File: src/rtl/lo_psync_monitor_pkg.sv
// Shared types and helpers for the LO phase-sync monitor: state codes, default widths
// and the wrapped signed phase-error function used by every channel.
package lo_psync_pkg;

    localparam int PW_DEF       = 10;
    localparam int AVG_LOG2_DEF = 4;
    localparam int ACC_W        = PW_DEF + AVG_LOG2_DEF;

    typedef enum logic [2:0] {
        ST_IDLE   = 3'd0,
        ST_SETTLE = 3'd1,
        ST_ACCUM  = 3'd2,
        ST_CHECK  = 3'd3
    } state_e;

    // (lo - dig) mod 2^pw, returned sign-extended so a full turn maps to -2^(pw-1)..2^(pw-1)-1
    function automatic logic signed [31:0] wrap_err(input logic [31:0] lo,
                                                    input logic [31:0] dig,
                                                    input int          pw);
        logic [31:0] mask;
        logic [31:0] d;
        mask = (32'd1 << pw) - 32'd1;
        d    = (lo - dig) & mask;
        if (d[pw-1])
            d = d | ~mask;
        return $signed(d);
    endfunction

endpackage

File: src/rtl/lo_psync_monitor_if.sv
// Sample/config/status bundle of the LO phase-sync monitor; the DUT side is the slave.
interface lo_psync_monitor_if #(
    parameter int NCH   = 2,
    parameter int PW    = 10,
    parameter int SET_W = 8
);
    logic                 EN;
    logic                 SMP_VLD;
    logic [NCH*PW-1:0]    LO_PHASE;
    logic [PW-1:0]        DIG_PHASE;
    logic [PW-2:0]        THR;
    logic [SET_W-1:0]     SETTLE_CYC;
    logic [NCH*PW-1:0]    AVG_PHE;
    logic                 AVG_VLD;
    logic [NCH-1:0]       LOCK;
    logic [2:0]           STATE;

    modport master (
        output EN, SMP_VLD, LO_PHASE, DIG_PHASE, THR, SETTLE_CYC,
        input  AVG_PHE, AVG_VLD, LOCK, STATE
    );

    modport slave (
        input  EN, SMP_VLD, LO_PHASE, DIG_PHASE, THR, SETTLE_CYC,
        output AVG_PHE, AVG_VLD, LOCK, STATE
    );
endinterface

File: src/rtl/lo_psync_monitor_chacc.sv
// One LO channel: wrapped phase error, window accumulator, average register,
// |avg| threshold compare, consecutive-hit counter and LOCK flag.
module lo_psync_chacc
    import lo_psync_pkg::*;
#(
    parameter int PW       = 10,
    parameter int AVG_LOG2 = 4,
    parameter int LOCK_WIN = 3
) (
    input  logic          REF,
    input  logic          ARST,
    input  logic          clr,
    input  logic          add,
    input  logic          load,
    input  logic          check,
    input  logic [PW-1:0] lo,
    input  logic [PW-1:0] dig,
    input  logic [PW-2:0] thr,
    output logic [PW-1:0] avg,
    output logic          lock
);

    localparam int CW = PW + AVG_LOG2;
    localparam int HW = $clog2(LOCK_WIN + 1);

    logic signed [CW-1:0] err_ext;
    logic signed [CW-1:0] acc;
    logic signed [CW-1:0] sum;
    logic [PW-1:0]        avg_next;
    logic [PW-1:0]        avg_neg;
    logic [PW-2:0]        mag;
    logic                 in_thr;
    logic [HW-1:0]        hit;

    assign err_ext  = CW'(wrap_err(32'(lo), 32'(dig), PW));
    assign sum      = acc + err_ext;
    // Taking the upper PW bits is the arithmetic shift by AVG_LOG2 (floor toward -inf)
    assign avg_next = sum[CW-1:AVG_LOG2];
    assign avg_neg  = -avg_next;

    always_comb begin
        mag = avg_next[PW-2:0];
        if (avg_next[PW-1])
            mag = avg_neg[PW-1] ? '1 : avg_neg[PW-2:0];
    end

    assign in_thr = (mag <= thr);

    always_ff @(posedge REF or posedge ARST) begin
        if (ARST) begin
            acc  <= '0;
            avg  <= '0;
            hit  <= '0;
            lock <= 1'b0;
        end else if (clr) begin
            acc  <= '0;
            hit  <= '0;
            lock <= 1'b0;
        end else if (check) begin
            avg <= avg_next;
            acc <= '0;
            if (in_thr) begin
                if (hit != HW'(LOCK_WIN))
                    hit <= hit + HW'(1);
                if (hit >= HW'(LOCK_WIN - 1))
                    lock <= 1'b1;
            end else begin
                hit  <= '0;
                lock <= 1'b0;
            end
        end else if (load) begin
            acc <= err_ext;
        end else if (add) begin
            acc <= sum;
        end
    end

endmodule

File: src/rtl/lo_psync_monitor.sv
// LO phase-sync monitor top: sequencing FSM, settle/sample counters, per-channel
// accumulators and output packing.
//
// state  | meaning
// IDLE   | disabled, channel state held cleared
// SETTLE | discarding the first SETTLE_CYC valid samples after enable
// ACCUM  | summing errors of the current 2^AVG_LOG2-sample window
// CHECK  | new average/LOCK visible, AVG_VLD high; a sample here opens the next window
module lo_psync_monitor
    import lo_psync_pkg::*;
#(
    parameter int NCH      = 2,
    parameter int PW       = 10,
    parameter int AVG_LOG2 = 4,
    parameter int LOCK_WIN = 3,
    parameter int SET_W    = 8
) (
    input  logic               REF,
    input  logic               ARST,
    lo_psync_monitor_if.slave  bus
);

    localparam logic [2:0] S_IDLE   = ST_IDLE;
    localparam logic [2:0] S_SETTLE = ST_SETTLE;
    localparam logic [2:0] S_ACCUM  = ST_ACCUM;
    localparam logic [2:0] S_CHECK  = ST_CHECK;

    logic [2:0]          state;
    logic [SET_W-1:0]    settle_cnt;
    logic [SET_W:0]      settle_nxt;
    logic                settle_done;
    logic [AVG_LOG2-1:0] smp_cnt;
    logic                smp_last;
    logic                take;
    logic                clr;
    logic                add;
    logic                load;
    logic                check;
    logic [NCH*PW-1:0]   avg_pk;
    logic [NCH-1:0]      lock_v;

    assign settle_nxt  = {1'b0, settle_cnt} + (SET_W+1)'(1);
    // >= rather than == so a SETTLE_CYC lowered mid-settle cannot strand the FSM
    assign settle_done = (settle_nxt >= {1'b0, bus.SETTLE_CYC});
    assign smp_last    = (smp_cnt == '1);
    assign take        = bus.EN & bus.SMP_VLD;

    assign clr   = ~bus.EN | (state == S_IDLE);
    assign add   = take & (state == S_ACCUM) & ~smp_last;
    assign check = take & (state == S_ACCUM) &  smp_last;
    assign load  = take & (state == S_CHECK);

    always_ff @(posedge REF or posedge ARST) begin
        if (ARST) begin
            state      <= S_IDLE;
            settle_cnt <= '0;
            smp_cnt    <= '0;
        end else if (!bus.EN) begin
            state      <= S_IDLE;
            settle_cnt <= '0;
            smp_cnt    <= '0;
        end else begin
            case (state)
                S_IDLE: begin
                    settle_cnt <= '0;
                    smp_cnt    <= '0;
                    state      <= (bus.SETTLE_CYC == '0) ? S_ACCUM : S_SETTLE;
                end
                S_SETTLE: begin
                    if (bus.SMP_VLD) begin
                        if (settle_done) begin
                            state   <= S_ACCUM;
                            smp_cnt <= '0;
                        end else begin
                            settle_cnt <= settle_nxt[SET_W-1:0];
                        end
                    end
                end
                S_ACCUM: begin
                    if (bus.SMP_VLD) begin
                        smp_cnt <= smp_cnt + AVG_LOG2'(1);
                        if (smp_last)
                            state <= S_CHECK;
                    end
                end
                S_CHECK: begin
                    state   <= S_ACCUM;
                    smp_cnt <= bus.SMP_VLD ? AVG_LOG2'(1) : '0;
                end
                default: begin
                    state      <= S_IDLE;
                    settle_cnt <= '0;
                    smp_cnt    <= '0;
                end
            endcase
        end
    end

    for (genvar k = 0; k < NCH; k++) begin : g_ch
        lo_psync_chacc #(
            .PW       (PW),
            .AVG_LOG2 (AVG_LOG2),
            .LOCK_WIN (LOCK_WIN)
        ) u_chacc (
            .REF   (REF),
            .ARST  (ARST),
            .clr   (clr),
            .add   (add),
            .load  (load),
            .check (check),
            .lo    (bus.LO_PHASE[k*PW +: PW]),
            .dig   (bus.DIG_PHASE),
            .thr   (bus.THR),
            .avg   (avg_pk[k*PW +: PW]),
            .lock  (lock_v[k])
        );
    end

    assign bus.AVG_PHE = avg_pk;
    assign bus.AVG_VLD = (state == S_CHECK);
    assign bus.LOCK    = lock_v;
    assign bus.STATE   = state;

endmodule
File: src/flat_wrapper.sv
// flat-port wrapper written by rule: the top's interface ports become plain ports
module lo_psync_monitor_flat import lo_psync_pkg::*;
#(
    parameter int NCH      = 2,
    parameter int PW       = 10,
    parameter int AVG_LOG2 = 4,
    parameter int LOCK_WIN = 3,
    parameter int SET_W    = 8
)
  (REF, ARST, bus_EN, bus_SMP_VLD, bus_LO_PHASE, bus_DIG_PHASE, bus_THR, bus_SETTLE_CYC, bus_AVG_PHE, bus_AVG_VLD, bus_LOCK, bus_STATE);
  lo_psync_monitor_if #(.NCH(NCH), .PW(PW), .SET_W(SET_W)) bus_i ();
  input  logic REF;
  input  logic ARST;
  input wire logic [$bits(bus_i.EN)-1:0] bus_EN;
  input wire logic [$bits(bus_i.SMP_VLD)-1:0] bus_SMP_VLD;
  input wire logic [$bits(bus_i.LO_PHASE)-1:0] bus_LO_PHASE;
  input wire logic [$bits(bus_i.DIG_PHASE)-1:0] bus_DIG_PHASE;
  input wire logic [$bits(bus_i.THR)-1:0] bus_THR;
  input wire logic [$bits(bus_i.SETTLE_CYC)-1:0] bus_SETTLE_CYC;
  output wire logic [$bits(bus_i.AVG_PHE)-1:0] bus_AVG_PHE;
  output wire logic [$bits(bus_i.AVG_VLD)-1:0] bus_AVG_VLD;
  output wire logic [$bits(bus_i.LOCK)-1:0] bus_LOCK;
  output wire logic [$bits(bus_i.STATE)-1:0] bus_STATE;
  assign bus_i.EN = bus_EN;
  assign bus_i.SMP_VLD = bus_SMP_VLD;
  assign bus_i.LO_PHASE = bus_LO_PHASE;
  assign bus_i.DIG_PHASE = bus_DIG_PHASE;
  assign bus_i.THR = bus_THR;
  assign bus_i.SETTLE_CYC = bus_SETTLE_CYC;
  assign bus_AVG_PHE = bus_i.AVG_PHE;
  assign bus_AVG_VLD = bus_i.AVG_VLD;
  assign bus_LOCK = bus_i.LOCK;
  assign bus_STATE = bus_i.STATE;
  lo_psync_monitor #(.NCH(NCH), .PW(PW), .AVG_LOG2(AVG_LOG2), .LOCK_WIN(LOCK_WIN), .SET_W(SET_W)) u_core (.REF(REF), .ARST(ARST), .bus(bus_i));
endmodule
File: config.mk
export PLATFORM = asap7
export DESIGN_NAME = lo_psync_monitor_flat
export DESIGN_NICKNAME = d
export VERILOG_FILES = /design/src/rtl/lo_psync_monitor_pkg.sv /design/src/rtl/lo_psync_monitor_if.sv /design/src/rtl/lo_psync_monitor_chacc.sv /design/src/rtl/lo_psync_monitor.sv /design/src/flat_wrapper.sv
export SDC_FILE = /design/constraint.sdc
export NUM_CORES = 1
export LEC_CHECK = 0
export ABC_AREA = 1
export ABC_CLOCK_PERIOD_IN_PS = 1250
export BUFFER_PORTS_ARGS = -buffer_cell BUFx2_ASAP7_75t_R
export CORE_ASPECT_RATIO = 1.2
export CORE_MARGIN = 1.5
export CORE_UTILIZATION = 60
export CORNER = WC
export CTS_CLUSTER_SIZE = 16
export DETAILED_ROUTE_END_ITERATION = 7
export GPL_TIMING_DRIVEN = 0
export PLACE_DENSITY_LB_ADDON = 0.05
export RECOVER_POWER = 100
export SLEW_MARGIN = 20
export SYNTH_ARGS = -nofsm -noshare
export SYNTH_HDL_FRONTEND = slang
export SYNTH_HIERARCHICAL = 1
export SYNTH_MINIMUM_KEEP_SIZE = 0
export SYNTH_SLANG_ARGS = --single-unit
File: constraint.sdc
# times in ps, capacitances in fF
create_clock -name REF -period 1250 [get_ports REF]
set_input_delay 62.5 -clock REF [delete_from_list [all_inputs] [get_ports REF]]
set_output_delay 62.5 -clock REF [all_outputs]
set_load 2 [all_outputs]
======== After elaboration in Yosys (flattened, before gate mapping) ========
Cells that the tools add are included.
storage, ports and cells
  register bits after elaboration ......... 69
  input bits .............................. 51
operators by class
  add/subtract/negate cells ............... 10
  magnitude comparators ................... 5
  equality and inequality tests ........... 16
  multiplexer cells ....................... 47
  bitwise operators ....................... 9
  reduce and logical (&&, ||, !) cells .... 13
operators with widths
  cell                                                  number
  two-way mux 14 bit                                    10
  two-way mux 9 bit                                     4
  adder 14 bit                                          2
  two-way mux 8 bit                                     3
  negation 10 bit                                       2
  subtractor 10 bit                                     2
  less-or-equal comparator 9 bit                        2
  two-way mux 2 bit                                     9
  two-way mux 4 bit                                     4
  case mux 8 bit (2 select lines)                       1
  two-way mux 3 bit                                     5
  != test 3 x 1 -> 1 bit (second input constant)        4
  case mux 3 bit (4 select lines)                       1
  case mux 4 bit (3 select lines)                       1
  AND reduction 2 bit                                   5
  adder 8 x 1 -> 9 bit (second input constant)          1
  greater-or-equal comparator 9 x 8 -> 1 bit            1
  two-way mux 1 bit                                     9
  != test 3 bit (second input constant)                 3
  zero test 8 bit                                       1
  equality test 3 x 2 -> 1 bit (second input constant)  2
  != test 2 bit (second input constant)                 3
  != test 3 x 2 -> 1 bit (second input constant)        2
  AND reduction 3 bit                                   2
  13 further kinds                                      21

======== Depth between registers and ports, before layout ========
Gate-level depths: netlist of the first run.
  depth after elaboration ................. 10
  mapped depth ............................ 26
  depth with buffers taken out ............ 26

======== Hierarchy ========
The synthesis of the first run kept the hierarchy.
modules (own cells, without submodules)
  module            instances  cells each  area an instance (um2)  seq. area each (um2)
  lo_psync_chacc    2          480         55.258                  10.235
  lo_psync_monitor  1          195         23.138                  5.307

======== Least setup slack after synthesis of the first run ========
OpenSTA, ideal clock, no wires.
  kind .................................... in2reg
  start point ............................. in bus_DIG_PHASE[0]
  end point ............................... reg u_core.g_ch[0].u_chacc.hit[0]
  setup time .............................. 37.4 ps
  arrival time ............................ 925.6 ps
  required time ........................... 1212.6 ps
  path slack .............................. 287.0 ps
  stages on the path ...................... 20
  path buffers ............................ 0
  path through ............................ INVx1 -> NOR2x1 -> FAx1 -> FAx1 -> FAx1 -> FAx1 -> NOR3x1 -> OAI21x1 -> OAI21x1 -> XOR2x2 -> NOR2x2 -> NAND2x2 -> NOR3x2 -> NAND2x2 -> AOI21x1 -> NOR2x1 -> OAI21x1 -> AOI21x1 -> OAI21x1 -> AOI21x1
on the way
  word-level cells in the longest chain between the ends .. 10
  elaborated cells on any way between the ends .. 12
ends and longest elaborated chain
  item                                RTL line                      RTL
  start: declaration                  flat_wrapper.sv:17            input wire logic [$bits(bus_i.DIG_PHASE)-1:0] bus_DIG_PHASE;
  subtractor 10 bit (*)               lo_psync_monitor_pkg.sv:23    d = (lo - dig) & mask;
  two-way mux 14 bit (*)              lo_psync_monitor_pkg.sv:24    if (d[pw-1])
  adder 14 bit (*)                    lo_psync_monitor_chacc.sv:36  assign sum = acc + err_ext;
  negation 10 bit                     lo_psync_monitor_chacc.sv:39  assign avg_neg = -avg_next;
  two-way mux 9 bit                   lo_psync_monitor_chacc.sv:44  mag = avg_neg[PW-1] ? '1 : avg_neg[PW-2:0];
  two-way mux 9 bit (*)               lo_psync_monitor_chacc.sv:43  if (avg_next[PW-1])
  less-or-equal comparator 9 bit (*)  lo_psync_monitor_chacc.sv:47  assign in_thr = (mag <= thr);
  two-way mux 2 bit                   lo_psync_monitor_chacc.sv:62  if (in_thr) begin
  two-way mux 2 bit                   lo_psync_monitor_chacc.sv:59  end else if (check) begin
  two-way mux 2 bit                   lo_psync_monitor_chacc.sv:55  end else if (clr) begin
  end signal: assignment              lo_psync_monitor_chacc.sv:64  hit <= hit + HW'(1);
  end: declaration                    lo_psync_monitor_chacc.sv:33  logic [HW-1:0] hit;
Mark *: on every way between the ends. The rest lies on a longest branch, timed or not. The select of a mux whose other input is x is not followed.
A chain may end at the register's enable or synchronous reset.

======== Final worst setup path of the first run ========
Same ends and word-level chain as after synthesis.

==> results.txt, run 1 <==
endpoints failing hold: 0
peak supply drop: 0.00122 V
post_cts resized: 0
worst rel slew slack: 35.8%
largest net degree at the start of global routing: 17
CP Capture Type: flip-flop
post-synth top area share: 19.3%
post-route clock period utilization: 84.2%
leak pwr: 1430 nW
dpl hpwl: 2.22 mm
Routed WL per cell: 1.78 um
number of global-route vias before repair: 9065
drt pass-1 iters: 3
final setup fails: 0
share of cells above drive strength 1: 20.9%
Routed Antenna Nets: 0
Core Util, Final: 66.7%
most frequent cells in the layout: INVx1, OAI21x1, NAND2x1
Vias/cell: 6.67
leading cell type in the layout, fill and taps excluded: INVx1
Yosys reg bits: 68
Total Power: 0.514 mW
Arr. time, crit path: 1115 ps
Die Y: 19.3 um
Seq/Total Area, Yosys: 19.3%
Num CTS Buffers: 9
DR iter-0 viols: 162
hold endpoint: u_core/bus.STATE[1]
Post-DP Area: 146 um2
R2R setup slack: 268 ps
CTS Buffer Depth: 2
worst-skew pair later-pin latency: 97 ps
Worst Reg-to-Reg Cells: 20
Inserted Diodes: 0
CP Launch Type: input pin
Final min period: 1052 ps
HP Start: bus_EN
Hold Crit Class: in2reg
first-pass GRT wire length: 4.21 mm
clk slew on worst S/H paths: 40 ps
Mean Syn Cell Area: 0.116 um2
CTS H-tree depth: 3
clock root buffer: BUFx4
Final Instance Area: 147 um2
boundary pin count: 77
synthesized area: 134 um2
reg-to-reg endpoint: u_core/g_ch[0].u_chacc/hit[0]
sw frac: 54.6%
RSZ-0062 raised after global routing: no
max-cap violation count: 0
CP required: 1313 ps
CORE AREA: 220 um2
total track usage: 9.90%
Starting Density: 60.6%
status: finished clean
RR Startpoint: u_core/g_ch[0].u_chacc/acc[0]
Port Buf Inserts: 73
Clock Skews: 7.05 ps
Placed Cells: 1415
Post-CTS Setup Repair Bufs: 0
RD Place Congestion: 0.580
Combinational Power Share: 79.1%
fmax: 950 MHz
Area contributors post-synth: DFFASRHQNx1, OAI21x1, AOI21x1
WHS Path Cells: 3
total gr overflow: 0
Crit Path Max Fanout: 8
Final Non-Filler Cells: 1432
P_int: 0.232 mW
Final #Nets: 1369
sequential power share: 13.9%
setup TNS: 0 ps
WS Path Type: in2reg
total clock sinks: 68
Clock power frac: 7.0%
P&R area growth vs syn: 10.1%
Max Transition Viols Final: 0
routed vias: 9547
area leader, netlist: DFFASRHQNx1
DRC: 0
Hold Buf Count CTS: 1
Cell variety after synth: 36
Rows: 60
Die ar.: 322 um2
WL final: 2.54 mm
Tightest Pin Transition: 206 ps
Die X: 16.6 um
Synth Instances: 1155
Pwr Density: 3500 nW/um2
P_sw: 0.281 mW
TritonCTS clock tree: done
yosys warns: 35
-- power groups by stage --
stage,clock [mW],sequential (mW),combinational (mW)
global route,0.0379,0.0724,0.429
global placement,0,0.0729,0.406
floorplan,0,0.0715,0.368
finish,0.0359,0.0716,0.407
CTS,0.0362,0.0717,0.411
detailed placement,0,0.0731,0.410
-- Yosys cell counts --
master and count:
AND2x2 22, AND2x4 5, AND3x1 15, AND3x2 1, AO21x1 56, AO22x1 18, AO32x1 4, AOI21x1 115
AOI22x1 4, BUFx2 21, BUFx4f 1, BUFx6f 2, DFFASRHQNx1 68, FAx1 11, INVx1 193, INVx2 15
INVx3 1, INVx4 2, NAND2x1 141, NAND2x2 25, NAND3x1 24, NAND3x2 1, NOR2x1 128, NOR2x2 23
NOR3x1 18, NOR3x2 2, OA211x2 1, OA21x2 9, OAI21x1 155, OR3x1 4, OR4x1 1, TIEHIx1 3
TIELOx1 1, XNOR2x2 12, XOR2x1 2, XOR2x2 51
-- area by class of cell --
cell class	count	area (um2)
Tap cell	120	3.50
Buffer	24	1.94
Inverter	211	9.48
Clock buffer	9	0.919
Multi-Input combinational cell	848	95.8
Timing Repair Buffer	76	5.54
Fill cell	1321	73.4
Tie cell	69	3.02
Sequential cell	68	25.8
Clock inverter	7	1.14
-- worst max-delay path by stage --
stage	slack [ps]	startpoint	depth (start not counted)	end
floorplan	287	bus_DIG_PHASE[0]	20	u_core/g_ch[0].u_chacc/hit[0]
global placement	130	bus_DIG_PHASE[0]	21	u_core/g_ch[1].u_chacc/hit[1]
detailed placement	119	bus_DIG_PHASE[0]	21	u_core/g_ch[1].u_chacc/lock
CTS	226	bus_DIG_PHASE[0]	21	u_core/g_ch[1].u_chacc/lock
global route	143	bus_DIG_PHASE[0]	21	u_core/g_ch[0].u_chacc/hit[1]
finish	198	bus_DIG_PHASE[0]	21	u_core/g_ch[0].u_chacc/hit[0]
-- critical path, stage by stage --
cell     delay [ps]
BUFx2            32
INVx1            19
NOR2x1           20
FAx1             55
FAx1            143
FAx1             87
FAx1            105
NOR3x1           60
OAI21x1          45
OAI21x1          43
XOR2x2           70
NOR2x1           28
NAND2x1          56
NOR3x2           39
NAND2x1          65
AOI21x1          35
NOR2x1           32
OAI21x1          20
AOI21x1          22
OAI21x1          42
AOI21x1          26
-- cells by family after synthesis --
logic type               synth area share [%]
adder cells (fa/ha/maj)                  1.68
flip-flops                               19.3
buffers and inverters                    8.61
AND/OR/NAND/NOR                          31.9
other                                   0.131
XOR/XNOR                                 7.82
AO/OA/AOI/OAI                            30.6
-- metal layers --
metal  vias up  routed length, um  GRT usage [%]
M7           -                  0              0
M6           0                  0              0
M5           0                 45           1.98
M4          37                194           1.97
M3         371               1320           21.4
M2        5242                980           22.3
M1        3897                  -              -
-- sequential cells by signal (all words and copies together) (netlist names) --
| name | flops |
|---|---|
| u_core/g_ch.u_chacc/acc | 28 |
| u_core/g_ch.u_chacc/avg | 20 |
| u_core/settle_cnt | 8 |
| u_core/g_ch.u_chacc/hit | 4 |
| u_core/smp_cnt | 4 |
| u_core/bus.STATE | 2 |
| u_core/g_ch.u_chacc/lock | 2 |
-- metrics by stage --
stage	worst slack (ps)	hold WS [ps]
2_1_floorplan	287	79.0
4_1_cts	226	8.05
5_1_grt	143	3.76
6_report	198	12.3
3_3_place_gp	130	89.8
3_5_place_dp	119	91.9
Note: power is estimated with default switching activity, not from simulation.
==> run 2, diff against run 1 <==
--- a/config.mk
+++ b/config.mk
@@ -5,12 +5,12 @@
 export SDC_FILE = /design/constraint.sdc
 export NUM_CORES = 1
 export LEC_CHECK = 0
-export ABC_AREA = 1
-export ABC_CLOCK_PERIOD_IN_PS = 1250
+export ABC_AREA = 0
+export ABC_CLOCK_PERIOD_IN_PS = 927
 export BUFFER_PORTS_ARGS = -buffer_cell BUFx2_ASAP7_75t_R
 export CORE_ASPECT_RATIO = 1.2
 export CORE_MARGIN = 1.5
-export CORE_UTILIZATION = 60
+export CORE_UTILIZATION = 56
 export CORNER = WC
 export CTS_CLUSTER_SIZE = 16
 export DETAILED_ROUTE_END_ITERATION = 7
==> constraint.sdc (replaced) <==
# times in ps, capacitances in fF
create_clock -name REF -period 927 [get_ports REF]
set_input_delay 46.35 -clock REF [delete_from_list [all_inputs] [get_ports REF]]
set_output_delay 46.35 -clock REF [all_outputs]
set_load 2 [all_outputs]
==> run 2 against run 1 <==
Effect of this change: the flow now finishes with violations (setup timing); count of clock-buffer cells in the layout rose by 2; via count rose by 3.5%; critical path depth fell by 2; synthesized area down 6.9%; routed wire length grew 4.7%; global-route usage fell by 0.085 points; critical path type is now reg2reg; critical endpoint is now u_core/g_ch[0].u_chacc/hit[1]; largest cell class unchanged.
==> results.txt, run 2 <==
status: finished with violations
failing checks: setup timing
Inserted Diodes: 0
fmax: 1030 MHz
worst rel slew slack: 36.5%
routed vias: 9884
Fillers: 1309
total track usage: 9.81%
leading cell type in the layout, fill and taps excluded: BUFx2
CP Cell Sequence: INVx1 > NAND2x1 > FAx1 > INVx1 > FAx1 > INVx1 > MAJx2 > OA31x2 > BUFx3 > OA31x2 > OA33x2 > OA22x2 > XNOR2x2 > OR4x1 > OR3x2 > AO22x2 > AO221x1 > AO221x1 > OA211x2
worst-skew pair later-pin latency: 95 ps
yosys warns: 35
CP max stage delay: 98 ps
reg-to-reg endpoint: u_core/g_ch[0].u_chacc/hit[1]
peak supply drop: 0.00117 V
Simple-Gate Fraction of Synth Area: 23.4%
synthesized area: 124 um2
Max Transition Viols Final: 0
main combinational cell family by area after synthesis: compound AO/OA/AOI/OAI gates
sw frac: 45.2%
Arr. time, crit path: 1058 ps
TritonCTS clock tree: done
sequential power share: 15.4%
Vias/cell: 7.53
Final min period: 967 ps
P_int: 0.195 mW
Die Y: 19.3 um
Rows: 60
xor/xnor cell area share of the yosys netlist: 10.5%
dominant synthesized flop cell: DFFASRHQNx1
Routed WL per cell: 2.03 um
Synth top cells by count: INVx1, AO21x1, NAND2x1
adder-cell share of the synthesized area: 3.07%
P_sw: 0.162 mW
DRC: 0
RD Place Congestion: 0.602
CP dominant cell by count: INVx1
CP Capture Type: flip-flop
boundary pin count: 77
Starting Density: 56.7%
most frequent cells in the layout: BUFx2, INVx1, AO21x1
first-pass GRT wire length: 4.20 mm
final setup fails: 3
Pwr Density: 2540 nW/um2
Die X: 16.6 um
post-synth top area share: 20.7%
share of cells above drive strength 1: 42.5%
Yosys reg bits: 68
WL final: 2.66 mm
CTS Buffer Depth: 2
RSZ-0062 raised after global routing: yes
Final #Nets: 1250
post-route clock period utilization: 104%
Routed Antenna Nets: 0
Cell variety after synth: 62
clk slew on worst S/H paths: 40 ps
Synth Instances: 1006
Clock power frac: 14.4%
clock root buffer: BUFx4
CP required: 1018 ps
total gr overflow: 0
largest net degree at the start of global routing: 16
DR iter-0 viols: 262
slowest CP cell: DFFASRHQNx1
CTS H-tree depth: 3
Final WS setup: -40.2 ps
HP Start: bus_SMP_VLD
Largest delay share family, worst path: compound AO/OA/AOI/OAI gates
total clock sinks: 68
max-cap violation count: 0
Die ar.: 321 um2
Tightest Pin Transition: 203 ps
drt pass-1 iters: 4
Buffers & Inverters on Critical Path: 4
cell with the most instances after synthesis: INVx1
max reg flops: 28
area leader, netlist: DFFASRHQNx1
WS Path Type: reg2reg
Hold Crit Class: in2reg
Place WS: -273 ps
top flop regs: u_core/g_ch.u_chacc/acc (28), u_core/g_ch.u_chacc/avg (20), u_core/settle_cnt (8)
Area contributors post-synth: DFFASRHQNx1, XNOR2x2, AO21x1
leak pwr: 1570 nW
P&R area growth vs syn: 12.9%
Worst Reg-to-Reg Cells: 19
Mean Syn Cell Area: 0.124 um2
endpoints failing hold: 0
post-synthesis async set-or-reset flop share: 100%
R2R setup slack: -40 ps
dpl hpwl: 2.11 mm
Num CTS Buffers: 9
Total Power: 0.358 mW
Clock Skews: 7.50 ps
CORE AREA: 220 um2
Combinational Power Share: 70.2%
Seq/Total Area, Yosys: 20.7%
Port Buf Inserts: 71
Top reg by flops: u_core/g_ch.u_chacc/acc
RR Startpoint: u_core/g_ch[0].u_chacc/acc[0]
Compound-Gate Fraction of Synth Area: 33.7%
hold endpoint: u_core/smp_cnt[1]
CP Launch Type: flip-flop
cell depth of the worst setup path: 19
number of global-route vias before repair: 8993
WHS Path Cells: 3
Crit Path Max Fanout: 7
-- run 2: cell count changes after synthesis, moves of 24 or more --
cell     delta
AND2x2     +37
XNOR2x2    +38
NAND2x1    -65
INVx1      -76
OAI21x1   -136
NAND2x2    -24
OR3x1      +30
OA211x2    +42
NOR2x1     -95
OA21x2     +56
AOI21x1   -101
XOR2x2     -29
AO21x1     +31
-- run 2: routing by layer --
layer | up-vias | global-route usage [%] | routed length, um
M1 | 3842 | - | -
M2 | 5469 | 21.1 | 985
M3 | 497 | 21.8 | 1400
M4 | 76 | 1.36 | 165
M5 | 0 | 3.16 | 110
M6 | 0 | 0 | 0
M7 | - | 0 | 0
-- run 2: power groups by stage --
stage	sequential, mW	combinational, mW	clock (mW)
finish	0.0551	0.251	0.0515
global route	0.0556	0.262	0.0542
CTS	0.0552	0.245	0.0519
detailed placement	0.0565	0.245	0
global placement	0.0565	0.244	0
floorplan	0.0557	0.214	0
-- run 2: metrics by stage --
stage / TNS (ps) / cell area [um2] / utilization, % / hold slack [ps] / std cells
floorplan: -599 / 128 / - / 63.0 / 1071
global placement: -1522 / 136 / 62.1 / 102 / 1262
detailed placement: -1545 / 137 / 62.4 / 61.0 / 1265
CTS: -179 / 139 / 63.5 / 0.908 / 1295
global route: -280 / 141 / 64.0 / 2.70 / 1313
finish: -118 / 141 / 64.0 / 8.73 / 1313
-- run 2: kinds of logic (layout without fill, tap and decap cells) --
kind of cell / count (synthesis) / after routing
AOI/OAI and AO/OA: 341 / 341
xor gates and xnor gates: 81 / 81
adders and majority gates: 23 / 23
buffers and inverters: 174 / 296
DFF: 68 / 68
other: 4 / 69
and+or+nand+nor: 315 / 315
-- run 2: worst max-delay path by stage --
stage                                             start                            end  slack [ps]
after floorplan                         bus_LO_PHASE[0]  u_core/g_ch[0].u_chacc/hit[0]        -122
after global placement                  bus_LO_PHASE[0]  u_core/g_ch[0].u_chacc/hit[0]        -274
after detailed placement                bus_LO_PHASE[0]  u_core/g_ch[0].u_chacc/hit[0]        -273
after CTS                 u_core/g_ch[0].u_chacc/acc[0]  u_core/g_ch[0].u_chacc/hit[0]         -59
after global routing      u_core/g_ch[0].u_chacc/acc[0]  u_core/g_ch[0].u_chacc/hit[0]         -62
final                     u_core/g_ch[0].u_chacc/acc[0]  u_core/g_ch[0].u_chacc/hit[1]         -40
-- run 2: what timing repair did --
item                       in CTS  in global routing
setup buffers                  18                 17
hold endpoints to repair       30                  2
setup endpoints to repair       6                  6
hold buffers                    2                  1
pin swaps                      35                 40
resized for setup               1                  4
-- run 2: final cells by class --
type | count | area [um2] | area share (%)
tap | 120 | 3.50 | 2.49
buffer | 44 | 3.98 | 2.83
inverter | 124 | 5.80 | 4.13
tie | 69 | 3.02 | 2.15
clock buffer | 11 | 1.30 | 0.923
sequential | 68 | 25.8 | 18.3
multi-input combinational | 760 | 88.2 | 62.8
clock inverter | 5 | 0.525 | 0.373
timing repair buffer | 112 | 8.44 | 6.00
-- run 2: tightest hold or removal path, delay by kind of cell --
kind	cells	cell delay [ps]
buffers and inverters	1	32
and+or+nand+nor	1	27
AOI/OAI and AO/OA	1	27
